==> src/rtl/vga_sync_decoder.sv <==
// Receive-side VGA timing recovery: rebuilds pixel coordinates, active-video enable and
// frame markers from a raw hsync/vsync/RGB stream, and tracks lock and timing errors.
module vga_sync_decoder #(
  parameter int   WIDTH       = 640,
  parameter int   HEIGHT      = 480,
  parameter int   H_SYNC      = 96,
  parameter int   H_BP        = 48,
  parameter int   H_TOTAL     = 800,
  parameter int   V_SYNC      = 2,
  parameter int   V_BP        = 33,
  parameter int   V_TOTAL     = 525,
  parameter logic SYNC_ACT    = 1'b0,
  parameter int   LOCK_FRAMES = 2
) (
  input  logic       clk_25,
  input  logic       resetN,
  input  logic       h_sync,
  input  logic       v_sync,
  input  logic [3:0] red_in,
  input  logic [3:0] green_in,
  input  logic [3:0] blue_in,
  output logic [9:0] pxl_x,
  output logic [9:0] pxl_y,
  output logic       en,
  output logic       frame_start,
  output logic       locked,
  output logic [7:0] err_cnt,
  output logic [3:0] red_out,
  output logic [3:0] green_out,
  output logic [3:0] blue_out
);

  localparam int          H_START   = H_SYNC + H_BP;
  localparam int          V_START   = V_SYNC + V_BP;
  localparam logic [9:0]  H_OFF     = 10'(H_START);
  localparam logic [9:0]  V_OFF     = 10'(V_START);
  localparam logic [10:0] H_BEG_W   = 11'(H_START);
  localparam logic [10:0] H_END_W   = 11'(H_START + WIDTH);
  localparam logic [10:0] V_BEG_W   = 11'(V_START);
  localparam logic [10:0] V_END_W   = 11'(V_START + HEIGHT);
  localparam logic [10:0] H_TOTAL_W = 11'(H_TOTAL);
  localparam logic [10:0] V_TOTAL_W = 11'(V_TOTAL);
  localparam logic [3:0]  LOCK_W    = 4'(LOCK_FRAMES);
  localparam logic [9:0]  CNT_MAX   = '1;

  localparam logic [1:0] ST_SEARCH = 2'd0;
  localparam logic [1:0] ST_CHECK  = 2'd1;
  localparam logic [1:0] ST_LOCKED = 2'd2;

  logic        hs_q, vs_q;
  logic [11:0] rgb_q;
  logic [9:0]  h_cnt_q, h_cnt_d, v_cnt_q, v_cnt_d, lcnt_q, lcnt_d;
  logic        vs_pend_q, vs_pend_d, line_seen_q;
  logic [1:0]  state_q, state_d;
  logic [3:0]  good_q, good_d;
  logic [7:0]  err_cnt_q, err_cnt_d;
  logic [9:0]  pxl_x_q, pxl_y_q;
  logic        en_q, en_d, fs_q, fs_d;
  logic [11:0] rgb_out_q, rgb_out_d;

  logic        hs_edge, vs_edge, line_err, frame_err, any_err, in_window;
  logic [10:0] frame_lines;

  // An edge is a fresh assertion: previous sample idle, current raw input asserted.
  assign hs_edge = (hs_q != SYNC_ACT) && (h_sync == SYNC_ACT);
  assign vs_edge = (vs_q != SYNC_ACT) && (v_sync == SYNC_ACT);

  // Line count at a vsync edge includes a coincident hsync edge, so vsync phase within a line does not matter.
  assign frame_lines = {1'b0, lcnt_q} + {10'd0, hs_edge};
  assign line_err    = hs_edge && line_seen_q && (({1'b0, h_cnt_q} + 11'd1) != H_TOTAL_W);
  assign frame_err   = vs_edge && (state_q != ST_SEARCH) && (frame_lines != V_TOTAL_W);
  assign any_err     = line_err || frame_err;

  assign in_window = ({1'b0, h_cnt_q} >= H_BEG_W) && ({1'b0, h_cnt_q} < H_END_W) &&
                     ({1'b0, v_cnt_q} >= V_BEG_W) && ({1'b0, v_cnt_q} < V_END_W);

  // NOTE: every always_comb output gets a default first so no path leaves it unassigned (no latch).
  always_comb begin
    h_cnt_d   = h_cnt_q;
    v_cnt_d   = v_cnt_q;
    vs_pend_d = vs_pend_q;
    lcnt_d    = lcnt_q;

    if (hs_edge) h_cnt_d = '0;
    else if (h_cnt_q != CNT_MAX) h_cnt_d = h_cnt_q + 10'd1;

    if (hs_edge) begin
      if (vs_edge || vs_pend_q) begin
        v_cnt_d   = '0;
        vs_pend_d = 1'b0;
      end else if (v_cnt_q != CNT_MAX) begin
        v_cnt_d = v_cnt_q + 10'd1;
      end
    end else if (vs_edge) begin
      vs_pend_d = 1'b1;
    end

    if (vs_edge) lcnt_d = '0;
    else if (hs_edge && (lcnt_q != CNT_MAX)) lcnt_d = lcnt_q + 10'd1;
  end

  // An error in the same cycle as a vsync edge takes priority over any state advance.
  always_comb begin
    state_d = state_q;
    good_d  = good_q;
    unique case (state_q)
      ST_SEARCH: begin
        if (vs_edge && !line_err) begin
          state_d = ST_CHECK;
          good_d  = '0;
        end
      end
      ST_CHECK: begin
        if (any_err) begin
          state_d = ST_SEARCH;
        end else if (vs_edge) begin
          good_d = good_q + 4'd1;
          if ((good_q + 4'd1) >= LOCK_W) state_d = ST_LOCKED;
        end
      end
      ST_LOCKED: begin
        if (any_err) state_d = ST_SEARCH;
      end
      default: state_d = ST_SEARCH;
    endcase
  end

  always_comb begin
    err_cnt_d = err_cnt_q;
    if (any_err && (state_q != ST_SEARCH) && (err_cnt_q != 8'hFF)) err_cnt_d = err_cnt_q + 8'd1;
    fs_d      = vs_edge && (state_q == ST_LOCKED) && !any_err;
    en_d      = in_window && (state_q == ST_LOCKED);
    rgb_out_d = en_d ? rgb_q : 12'd0;
  end

  // NOTE: sequential state uses non-blocking assignments so all registers update from pre-edge values.
  always_ff @(posedge clk_25 or negedge resetN) begin
    if (!resetN) begin
      hs_q        <= ~SYNC_ACT;
      vs_q        <= ~SYNC_ACT;
      rgb_q       <= '0;
      h_cnt_q     <= '0;
      v_cnt_q     <= '0;
      lcnt_q      <= '0;
      vs_pend_q   <= 1'b0;
      line_seen_q <= 1'b0;
      state_q     <= ST_SEARCH;
      good_q      <= '0;
      err_cnt_q   <= '0;
      pxl_x_q     <= '0;
      pxl_y_q     <= '0;
      en_q        <= 1'b0;
      fs_q        <= 1'b0;
      rgb_out_q   <= '0;
    end else begin
      hs_q        <= h_sync;
      vs_q        <= v_sync;
      rgb_q       <= {red_in, green_in, blue_in};
      h_cnt_q     <= h_cnt_d;
      v_cnt_q     <= v_cnt_d;
      lcnt_q      <= lcnt_d;
      vs_pend_q   <= vs_pend_d;
      line_seen_q <= line_seen_q | hs_edge;
      state_q     <= state_d;
      good_q      <= good_d;
      err_cnt_q   <= err_cnt_d;
      pxl_x_q     <= h_cnt_q - H_OFF;
      pxl_y_q     <= v_cnt_q - V_OFF;
      en_q        <= en_d;
      fs_q        <= fs_d;
      rgb_out_q   <= rgb_out_d;
    end
  end

  assign pxl_x       = pxl_x_q;
  assign pxl_y       = pxl_y_q;
  assign en          = en_q;
  assign frame_start = fs_q;
  assign locked      = (state_q == ST_LOCKED);
  assign err_cnt     = err_cnt_q;
  assign red_out     = rgb_out_q[11:8];
  assign green_out   = rgb_out_q[7:4];
  assign blue_out    = rgb_out_q[3:0];

endmodule

==> config.mk <==
export PLATFORM = ihp-sg13g2
export DESIGN_NAME = vga_sync_decoder
export DESIGN_NICKNAME = d
export VERILOG_FILES = /design/src/rtl/vga_sync_decoder.sv
export SDC_FILE = /design/constraint.sdc
export NUM_CORES = 1
export LEC_CHECK = 0
export BUFFER_PORTS_ARGS = -buffer_cell sg13g2_buf_2
export CAP_MARGIN = 20
export CORE_ASPECT_RATIO = 1.75
export CORE_MARGIN = 22
export CORE_UTILIZATION = 62
export CTS_BUF_LIST = sg13g2_buf_4 sg13g2_buf_8
export DETAILED_ROUTE_END_ITERATION = 16
export PLACE_DENSITY_LB_ADDON = 0.05
export SYNTH_ARGS = -nofsm -noshare
export SYNTH_HDL_FRONTEND = slang
export SYNTH_SLANG_ARGS = --single-unit
==> constraint.sdc <==
create_clock -name clk_25 -period 3.85 [get_ports clk_25]
set_clock_uncertainty 0.15 [all_clocks]
set_input_delay 0.385 -clock clk_25 [delete_from_list [all_inputs] [get_ports clk_25]]
set_output_delay 0.385 -clock clk_25 [all_outputs]
set_load 0.005 [all_outputs]
==> impl_summary.log, run 1 <==
INFO  metric globalRouteTotalUtil = 7.039%
INFO  metric drc = 0
INFO  metric dieHeight = 186.0 µm
INFO  metric clockPowerShare = 23.7%
INFO  metric violations = fanout limit
INFO  metric outcome = finished with violations
INFO  metric worst_hold_path_type = primary input to flop
INFO  metric detail_route.iter0.violations = 151
INFO  metric power.density = 282.6 nW/µm²
INFO  metric detail_route_metal4_wl = 181 µm
INFO  metric type_of_the_setup_path_with_the_least_slack = flop to flop
INFO  metric cellLeakagePower = 245.8 nW
INFO  metric wl_per_cell = 24.75 µm
INFO  metric cts_resized = 0
INFO  metric fin_total_pwr = 0.002295 W
INFO  metric dp_hpwl = 8589 µm
INFO  metric vdd_drop_max = 0.003021 V
INFO  metric post-route-util = 72.01%
INFO  metric drive_gt1_share = 17.59%
INFO  metric chipWidth = 125.2 µm
INFO  metric cts_sink_count = 94
INFO  metric max_used_layer = Metal4
INFO  metric maxCapViolCount = 0
INFO  metric rows = 37
INFO  metric dr_wl_metal3 = 4133 µm
INFO  metric timing.final.crit_period = 1683 ps
INFO  metric timing_hold_violations_final = 0
INFO  metric cts_max_level = 4
INFO  metric total_count_of_max_transition_violations_in_the_final_report = 0
INFO  metric fin_cells = 449
INFO  metric num_vias = 2713
INFO  metric cts_hold_buf = 0
INFO  metric overflow = 0
INFO  metric place.gp.congestion = 0.5338
INFO  metric fanout_violations = 1
INFO  metric antenna_found_initial = 0
INFO  metric worst_skew_pair.late_latency = 230 ps
INFO  metric cts_buffers = 17
INFO  metric initial_utilization = 63.37%
INFO  metric synth.largest_area_cell = dfrbpq_1
INFO  metric grt_start_max_net_pins = 17
INFO  metric ys_seq_elements = 94
INFO  metric wirelength_metal2 = 6797 µm
INFO  metric place_area = 7709 µm²
INFO  metric netSwitchingFraction = 17.76%
INFO  metric post_synth_most_frequent_cells = dfrbpq_1 (94), nor2_1 (44), nand2_1 (31), inv_1 (21), nor3_1 (20)
INFO  metric syn_inst = 361
INFO  metric timing.fmax = 0.5943 GHz
INFO  metric synthesis.area = 7147 µm²
INFO  metric routed_wire_length = 11110 µm
INFO  metric power_switching = 0.0004077 W
INFO  metric critical_path.startpoint_type = flop
INFO  metric setup_tns = 0 ps
INFO  metric area_growth = 13.63%
INFO  metric ys_seq_area_share = 64.43%
INFO  metric synth.top_cells.by_area = dfrbpq_1 (64%), nor2_1 (4.5%), xnor2_1 (3.5%), nand2_1 (3.1%), xor2_1 (2.8%)
INFO  metric yosysWarningCount = 1
INFO  metric clock_tree_from_tritoncts = done
INFO  metric cts.root.buffer_cell = buf_8
INFO  metric synthDistinctLibCells = 33
INFO  metric synth_top_area_share = 64.43%
INFO  metric cts_buffer_depth = 2
INFO  metric final_area = 8121 µm²
INFO  metric grt_pass1_wl = 17730 µm
INFO  metric synth_nets = 377
INFO  metric p_comb_share = 9.5%
INFO  metric antenna_diode_count = 0
INFO  metric port-buffer-count = 58
INFO  metric syn_avg_cell_area = 19.80 µm²
INFO  metric timing.final.crit_share = 43.71%
INFO  metric finalSetupViolCount = 0
INFO  metric floorplan.core_area = 11280 µm²
INFO  metric unrepaired_setup_endpoints_after_global_routing = no
INFO  metric n_tap_cell = 0
INFO  metric ant_nets = 0
INFO  metric worst_margin_pin_slew = 322.4 ps
INFO  metric ys_dominant_reg_cell = dfrbpq_1
INFO  metric dr.pass1.iters = 4
INFO  metric top_level_ports = 59
INFO  metric max-slew-margin-rel = 87.14%
INFO  metric drt-vias-per-instance = 6.042
INFO  metric placed_cells_incl_taps = 430
INFO  metric seqPwrFrac = 66.8%
INFO  metric crit_path_max_fanout = 8
INFO  metric power.internal = 0.001887 W
INFO  metric critPathRequiredTime = 3810 ps
INFO  metric crit_end_category = flop
INFO  metric cts.clk_slew.worst_paths = 30 ps
INFO  metric num-nets-final = 465
INFO  metric postCtsSetupRepairBufs = 0
INFO  metric cp.arrival = 1640 ps
INFO  metric die_area = 23280 µm²
INFO  metric vias_in_the_first_global_route = 2660
INFO  metric post-synth-top-count-cell = dfrbpq_1
state kept, by name (all words and copies together) (netlist names), 4 cells and up:
name       flops
lcnt_q        10
rgb_q         12
v_cnt_q       10
pxl_y         10
err_cnt        8
good_q         4
pxl_x         10
h_cnt_q       10
rgb_out_q     12
worst paths after layout:
kind	startpoint	end	slack [ps]	cells past startpoint
min in group asynchronous	resetN	lcnt_q[2]	220	1
max in group asynchronous	resetN	h_cnt_q[5]	2410	5
setup / recovery	v_cnt_q[0]	rgb_out_q[3]	2170	7
hold / removal	green_in[1]	rgb_q[5]	90	1
setup reg to reg	v_cnt_q[0]	rgb_out_q[3]	2170	7
hold reg to reg	h_cnt_q[0]	pxl_x[0]	100	0
routing by layer:
metal   global-route usage, %  vias to the layer above
Metal3                  9.145                       44
Metal5                      0                        -
Metal4                0.02075                        0
Metal1                      -                     1466
Metal2                  20.58                     1203
area by class of cell:
cell class	count	area, µm²
Clock buffer	17	401.0
Clock inverter	2	10.89
Fill cell	498	3157
Inverter	21	114.3
Multi-Input combinational cell	239	2333
Sequential cell	94	4605
Timing Repair Buffer	76	656.8
worst max-delay path, stage by stage (launching register included):
cell	delay [ps]
dfrbpq_1	220
and2_1	160
or4_1	260
or4_1	210
o21ai_1	60
and4_2	240
buf_1	150
and2_1	120
placed cells by master, fill, tap and decap left out:
cell type / Yosys / layout
a21o_1: 2 / 2
a21oi_1: 16 / 16
a21oi_2: 1 / 1
a221oi_1: 1 / 1
a22oi_1: 3 / 3
and2_1: 15 / 15
and3_1: 4 / 4
and4_1: 2 / 2
and4_2: 1 / 1
buf_1: 2 / 18
buf_2: 2 / 58
buf_8: 2 / 17
dfrbpq_1: 94 / 94
inv_1: 21 / 23
mux2_1: 1 / 1
nand2_1: 31 / 31
nand2b_1: 8 / 8
nand3_1: 17 / 17
nand3b_1: 2 / 2
nand4_1: 5 / 5
nor2_1: 44 / 44
nor2_2: 1 / 1
nor2b_1: 3 / 3
nor3_1: 20 / 20
nor4_1: 5 / 5
nor4_2: 1 / 1
o21ai_1: 16 / 16
or2_1: 3 / 3
or3_1: 3 / 3
or4_1: 3 / 3
xnor2_1: 17 / 17
xor2_1: 14 / 14
power by group through the flow:
stage               registers [W]  logic, W  clock network (W)
floorplan                 0.00153  0.000122                  0
global placement          0.00154  0.000218                  0
detailed placement        0.00154  0.000221                  0
CTS                       0.00153  0.000222           0.000556
global route              0.00155  0.000246           0.000589
finish                    0.00153  0.000218           0.000544
cell families after synthesis:
kind of cell / share of synthesized area (%)
AOI/OAI and AO/OA: 5.279
xor gates and xnor gates: 6.296
buffers and inverters: 2.920
DFF: 64.43
muxes: 0.2539
and+or+nand+nor: 20.82
per-stage QoR:
stage / hold WS [ps] / setup slack (ps)
6_report: 89.05 / 2167
5_1_grt: 59.22 / 2056
4_1_cts: 77.16 / 2169
3_5_place_dp: 82.30 / 2001
3_3_place_gp: 83.43 / 2085
2_1_floorplan: 61.08 / 2352
Power figures use the tool's default switching activity.
==> inputs of run 2 (changes only) <==
--- a/config.mk
+++ b/config.mk
@@ -9,7 +9,7 @@
 export CAP_MARGIN = 20
 export CORE_ASPECT_RATIO = 1.75
 export CORE_MARGIN = 22
-export CORE_UTILIZATION = 62
+export CORE_UTILIZATION = 58
 export CTS_BUF_LIST = sg13g2_buf_4 sg13g2_buf_8
 export DETAILED_ROUTE_END_ITERATION = 16
 export PLACE_DENSITY_LB_ADDON = 0.05
==> constraint.sdc (replaced) <==
create_clock -name clk_25 -period 1.65 [get_ports clk_25]
set_clock_uncertainty 0.15 [all_clocks]
set_input_delay 0.165 -clock clk_25 [delete_from_list [all_inputs] [get_ports clk_25]]
set_output_delay 0.165 -clock clk_25 [all_outputs]
set_load 0.005 [all_outputs]
==> run 2 against run 1 <==
Net effect: the run still ends with fanout limit unresolved; non-clock buffer count increased by 38; worst setup slack got worse by 2100 ps; sequential share of layout area decreased by 2.7 points; routed wire length increased by 4.9%; count of clock-buffer cells in the layout unchanged; power increased by 140%; register-to-register slack got worse by 2000 ps; sequential power increased by 130%; die area increased by 4.8%; clock power increased by 130%; via count increased by 5.2%; core utilization decreased by 0.86 points.
==> impl_summary.log, run 2 (same netlist as run 1, synthesis figures left out) <==
INFO  metric outcome = finished with violations
INFO  metric violations = fanout limit
INFO  metric globalRoutemetal2Util = 18.82%
INFO  metric crit_end_category = flop
INFO  metric grt.metal4_usage = 0.1149%
INFO  metric finalSetupViolCount = 0
INFO  metric postCtsSetupRepairBufs = 0
INFO  metric num-nets-final = 503
INFO  metric fin_cells = 487
INFO  metric rows = 38
INFO  metric vias_in_the_first_global_route = 2849
INFO  metric gr-max-usage-layer = Metal2
INFO  metric cts_buffers = 17
INFO  metric type_of_the_setup_path_with_the_least_slack = primary input to flop
INFO  metric maxCapViolCount = 0
INFO  metric dp_hpwl = 9030 µm
INFO  metric max-slew-margin-rel = 89.87%
INFO  metric critPathRequiredTime = 1600 ps
INFO  metric unrepaired_setup_endpoints_after_global_routing = no
INFO  metric routed_wire_length = 11650 µm
INFO  metric antenna_found_initial = 0
INFO  metric n_tap_cell = 0
INFO  metric critical_path.startpoint_type = primary input
INFO  metric worst_hold_path.endpoint = pxl_x[0]
INFO  metric die_area = 24410 µm²
INFO  metric floorplan.core_area = 12000 µm²
INFO  metric worst_hold_startpoint = h_cnt_q[0]
INFO  metric dr_wl_metal3 = 4574 µm
INFO  metric r2r.worst_path.cells = 7
INFO  metric clock_tree_from_tritoncts = done
INFO  metric final.hold.worst_slack = 88.81 ps
INFO  metric final_cell_mix = dfrbpq_1 (94), buf_2 (58), nor2_1 (44), buf_1 (42), nand2_1 (31)
INFO  metric chipWidth = 127.9 µm
INFO  metric cts.root.buffer_cell = buf_8
INFO  metric wirelength_metal2 = 6879 µm
INFO  metric port-buffer-count = 58
INFO  metric most_common_cell_after_layout_fill_and_taps_aside = dfrbpq_1
INFO  metric grt_start_max_net_pins = 17
INFO  metric top_level_ports = 59
INFO  metric setup_tns = 0 ps
INFO  metric power.density = 632.2 nW/µm²
INFO  metric detail_route.iter0.violations = 124
INFO  metric worstReg2RegStart = v_cnt_q[1]
INFO  metric final_area = 8535 µm²
INFO  metric wl_per_cell = 23.93 µm
INFO  metric path_cells = dlygate4sd3_1 > buf_2 > or2_1 > xnor2_1 > a21oi_2 > o21ai_1 > buf_1 > nor3_1 > xor2_1
INFO  metric crit_path_max_incr_delay = 360 ps
INFO  metric worst_hold_path_type = flop to flop
INFO  metric worst_skew_pair.late_latency = 220 ps
INFO  metric slack_of_the_worst_reg_to_reg_path = 120 ps
INFO  metric cts_sink_count = 94
INFO  metric cts_buffer_depth = 2
INFO  metric cellLeakagePower = 270.4 nW
INFO  metric crit_slowest_cell = dlygate4sd3_1
INFO  metric timing_hold_violations_final = 0
INFO  metric total_count_of_max_transition_violations_in_the_final_report = 0
INFO  metric crit_path_max_fanout = 7
INFO  metric timing.final.crit_period = 1536 ps
INFO  metric dr.pass1.iters = 4
INFO  metric initial_utilization = 59.57%
INFO  metric grtUsagemetal3 = 9.315%
INFO  metric cp.arrival = 1490 ps
INFO  metric timing.final.crit_share = 93.08%
INFO  metric drive_gt1_share = 16.43%
INFO  metric timing.fmax = 0.6511 GHz
INFO  metric area_growth = 19.42%
INFO  metric placed_cells_incl_taps = 454
INFO  metric antenna_diode_count = 0
INFO  metric detail_route_metal4_wl = 176 µm
INFO  metric grt_pass1_wl = 18190 µm
INFO  metric globalRouteTotalUtil = 6.786%
INFO  metric timing.hold.worst_path_depth = 0
INFO  metric drc = 0
INFO  metric num_vias = 2855
INFO  metric fanout_violations = 1
INFO  metric vdd_drop_max = 0.006844 V
INFO  metric cts.clk_slew.worst_paths = 30 ps
INFO  metric ant_nets = 0
INFO  metric worst_margin_pin_slew = 253.9 ps
INFO  metric biggestRegsByFlops = rgb_out_q x12, rgb_q x12
INFO  metric regToRegEndpoint = rgb_out_q[8]
INFO  metric drt-vias-per-instance = 5.862
INFO  metric cts_max_level = 4
INFO  metric place.gp.congestion = 0.5143
INFO  metric post-route-util = 71.14%
INFO  metric dieHeight = 190.8 µm
INFO  metric place_area = 7884 µm²
INFO  metric overflow = 0
==> run 2: worst max path at each step <==
stage / start / to / cells past startpoint
finish: h_sync / err_cnt[2] / 9
detailed placement: v_cnt_q[1] / rgb_out_q[0] / 7
CTS: v_cnt_q[1] / rgb_out_q[8] / 7
global placement: v_cnt_q[1] / rgb_out_q[0] / 7
global route: h_sync / good_q[3] / 9
floorplan: v_cnt_q[0] / rgb_out_q[10] / 8
==> run 2: through the flow <==
stage          power, W  setup WS, ps
5_1_grt        0.005603         15.48
3_3_place_gp   0.004119         157.9
3_5_place_dp   0.004145         119.5
6_report       0.005396         114.2
4_1_cts        0.005436         104.6
2_1_floorplan  0.003848         229.9
==> run 2: layout make-up <==
type                    count  area (µm²)
inverters                  21       114.3
flip-flops and latches     94        4605
clock inverters             2       10.89
multi-input cells         239        2344
repair buffers            114        1060
clock buffers              17       401.0
fillers                   540        3462
==> run 2: critical path: cells and delay by family <==
| kind | cells | cell delay (ps) |
|---|---|---|
| AO/OA/AOI/OAI | 2 | 200 |
| XOR/XNOR | 2 | 250 |
| buffers and inverters | 3 | 590 |
| AND/OR/NAND/NOR | 2 | 300 |
==> run 2: what timing repair did <==
item / CTS / global route
hold buffers: 14 / 0
endpoints found under the setup margin: 0 / 5
resized for setup: 0 / 1
endpoints found under the hold margin: 14 / 0
==> run 2: routing by layer <==
layer | vias to the layer above | part of all wire (%)
Metal1 | 1542 | -
Metal3 | 54 | 39
Metal5 | - | 0.21
Metal2 | 1253 | 59
Metal4 | 6 | 1.5
==> run 2: where the power goes <==
part	internal [W]	total, W	switching, W
Combinational	0.000271	0.000564	0.000293
Clock	0.000753	0.00127	0.000514
Sequential	0.00341	0.00357	0.000156
==> inputs of run 3 (changes only) <==
--- a/config.mk
+++ b/config.mk
@@ -5,14 +5,14 @@
 export SDC_FILE = /design/constraint.sdc
 export NUM_CORES = 1
 export LEC_CHECK = 0
+export ABC_CLOCK_PERIOD_IN_PS = 1650
 export BUFFER_PORTS_ARGS = -buffer_cell sg13g2_buf_2
 export CAP_MARGIN = 20
-export CORE_ASPECT_RATIO = 1.75
 export CORE_MARGIN = 22
 export CORE_UTILIZATION = 58
 export CTS_BUF_LIST = sg13g2_buf_4 sg13g2_buf_8
 export DETAILED_ROUTE_END_ITERATION = 16
-export PLACE_DENSITY_LB_ADDON = 0.05
+export PLACE_DENSITY = 0.84
 export SYNTH_ARGS = -nofsm -noshare
 export SYNTH_HDL_FRONTEND = slang
 export SYNTH_SLANG_ARGS = --single-unit
==> run 3 against run 2 <==
Net effect: the flow still finishes with violations (fanout limit); via count is 3.1% higher; non-clock buffer count down 6; critical endpoint is now rgb_out_q[0]; worst setup slack lost 32 ps; core utilization down 1.3 points; maximum frequency down 2.0%; sequential share of layout area rose by 0.30 points; clock power hardly changed; cell area is 0.55% lower.
==> impl_summary.log, run 3 (same netlist as run 1, synthesis figures left out) <==
INFO  metric antenna_found_initial = 0
INFO  metric area_growth = 18.76%
INFO  metric grt_start_max_net_pins = 17
INFO  metric seqPwrFrac = 66.2%
INFO  metric biggestRegsByFlops = rgb_out_q x12, rgb_q x12
INFO  metric slack_of_the_worst_reg_to_reg_path = 80 ps
INFO  metric vdd_drop_max = 0.006520 V
INFO  metric p_comb_share = 10.3%
INFO  metric cp.arrival = 1640 ps
INFO  metric routed_wire_length = 12540 µm
INFO  metric outcome = finished with violations
INFO  metric dieHeight = 155.0 µm
INFO  metric wl_per_cell = 26.06 µm
INFO  metric top_level_ports = 59
INFO  metric final_cell_mix = dfrbpq_1 (94), buf_2 (62), nor2_1 (44), nand2_1 (31), buf_1 (31)
INFO  metric crit_end_category = flop
INFO  metric grt_pass1_wl = 19620 µm
INFO  metric crit_slowest_cell = and4_2
INFO  metric fin_cells = 481
INFO  metric clock_tree_from_tritoncts = done
INFO  metric total_count_of_max_transition_violations_in_the_final_report = 0
INFO  metric cts.clk_slew.worst_paths = 30 ps
INFO  metric fanout_violations = 1
INFO  metric drc = 0
INFO  metric cellLeakagePower = 292.8 nW
INFO  metric post-route-util = 69.83%
INFO  metric maxCapViolCount = 0
INFO  metric timing_hold_violations_final = 0
INFO  metric overflow = 0
INFO  metric die_area = 24030 µm²
INFO  metric cts_max_level = 4
INFO  metric chipWidth = 155.0 µm
INFO  metric port-buffer-count = 58
INFO  metric violations = fanout limit
INFO  metric timing.fmax = 0.6379 GHz
INFO  metric drt-vias-per-instance = 6.119
INFO  metric dr.pass1.iters = 4
INFO  metric max-slew-margin-rel = 90.08%
INFO  metric initial_utilization = 58.80%
INFO  metric cts.root.buffer_cell = buf_4
INFO  metric detail_route.iter0.violations = 160
INFO  metric ant_nets = 0
INFO  metric type_of_the_setup_path_with_the_least_slack = flop to flop
INFO  metric vias_in_the_first_global_route = 2860
INFO  metric worst_skew_pair.late_latency = 340 ps
INFO  metric timing.final.crit_period = 1568 ps
INFO  metric antenna_diode_count = 0
INFO  metric clockPowerShare = 23.5%
INFO  metric netSwitchingFraction = 18.28%
INFO  metric place.gp.congestion = 0.5293
INFO  metric num_vias = 2943
INFO  metric worst_hold_path_type = flop to flop
INFO  metric worst_margin_pin_slew = 248.7 ps
INFO  metric cts_buffer_depth = 2
INFO  metric finalSetupViolCount = 0
INFO  metric n_tap_cell = 0
INFO  metric cts_buffers = 17
INFO  metric power_switching = 0.0009865 W
INFO  metric floorplan.core_area = 12150 µm²
INFO  metric drive_gt1_share = 17.26%
INFO  metric path_cells = and2_1 > or4_1 > or4_1 > o21ai_1 > and4_2 > buf_1 > and2_1
INFO  metric crit_path_max_incr_delay = 230 ps
INFO  metric power.internal = 0.004410 W
INFO  metric critical_path.startpoint_type = flop
INFO  metric cts_sink_count = 94
INFO  metric crit_path_max_fanout = 6
INFO  metric num-nets-final = 497
INFO  metric dp_hpwl = 8512 µm
INFO  metric globalRouteTotalUtil = 7.353%
INFO  metric most_common_cell_after_layout_fill_and_taps_aside = dfrbpq_1
INFO  metric timing.final.crit_share = 95.01%
INFO  metric critPathRequiredTime = 1720 ps
INFO  metric power.density = 635.8 nW/µm²
INFO  metric placed_cells_incl_taps = 444
INFO  metric rows = 29
## run 3: routing by layer
metal | track usage, % | part of all wire, % | routed length, µm
Metal3 | 10.19 | 39 | 4897
Metal5 | 0 | 0 | 0
Metal4 | 0.1927 | 3.2 | 399
Metal2 | 20.33 | 58 | 7239
## run 3: through the flow
stage          total power, W  instance area, µm²  TNS, ps  hold WS (ps)  setup slack (ps)
2_1_floorplan        0.003848                7147        0         47.23             229.9
3_3_place_gp         0.004089                7815        0         67.22             116.7
3_5_place_dp         0.004124                7815        0         71.13             50.42
4_1_cts              0.005411                8462        0         83.92             34.23
5_1_grt              0.005597                8488   -6.930         95.12            -4.415
6_report             0.005397                8488        0         83.68             82.32
## run 3: cell type report
cell class	count	area (µm²)
flip-flops and latches	94	4605
fillers	504	3667
multi-input cells	239	2333
repair buffers	108	1032
clock buffers	17	391.9
inverters	21	114.3
clock inverters	2	10.89
## run 3: power by group through the flow
stage	Clock (W)	Sequential (W)	Combinational, W
detailed placement	0	0.00360	0.000529
global route	0.00137	0.00360	0.000626
floorplan	0	0.00356	0.000285
CTS	0.00129	0.00357	0.000556
global placement	0	0.00358	0.000507
finish	0.00127	0.00357	0.000556
## run 3: final timing paths
check / start / to / depth (start not counted)
max in group asynchronous: resetN / pxl_x[6] / 4
worst min-delay path: h_cnt_q[0] / pxl_x[0] / 0
worst max-delay path: v_cnt_q[0] / rgb_out_q[0] / 7
min in group asynchronous: resetN / hs_q / 2
worst max register to register: v_cnt_q[0] / rgb_out_q[0] / 7
worst min register to register: h_cnt_q[0] / pxl_x[0] / 0
## run 3: timing repair
action	4_1_cts	5_1_grt
resized for setup	0	1
hold buffers	15	0
endpoints found under the setup margin	0	14
hold endpoints to repair	21	0
setup buffers	0	3
## run 3: critical path: cells and delay by family (launching register included)
kind / cells / cell delay [ps]
compound gates: 1 / 70
buf+inv: 1 / 140
flops: 1 / 220
simple gates: 5 / 870
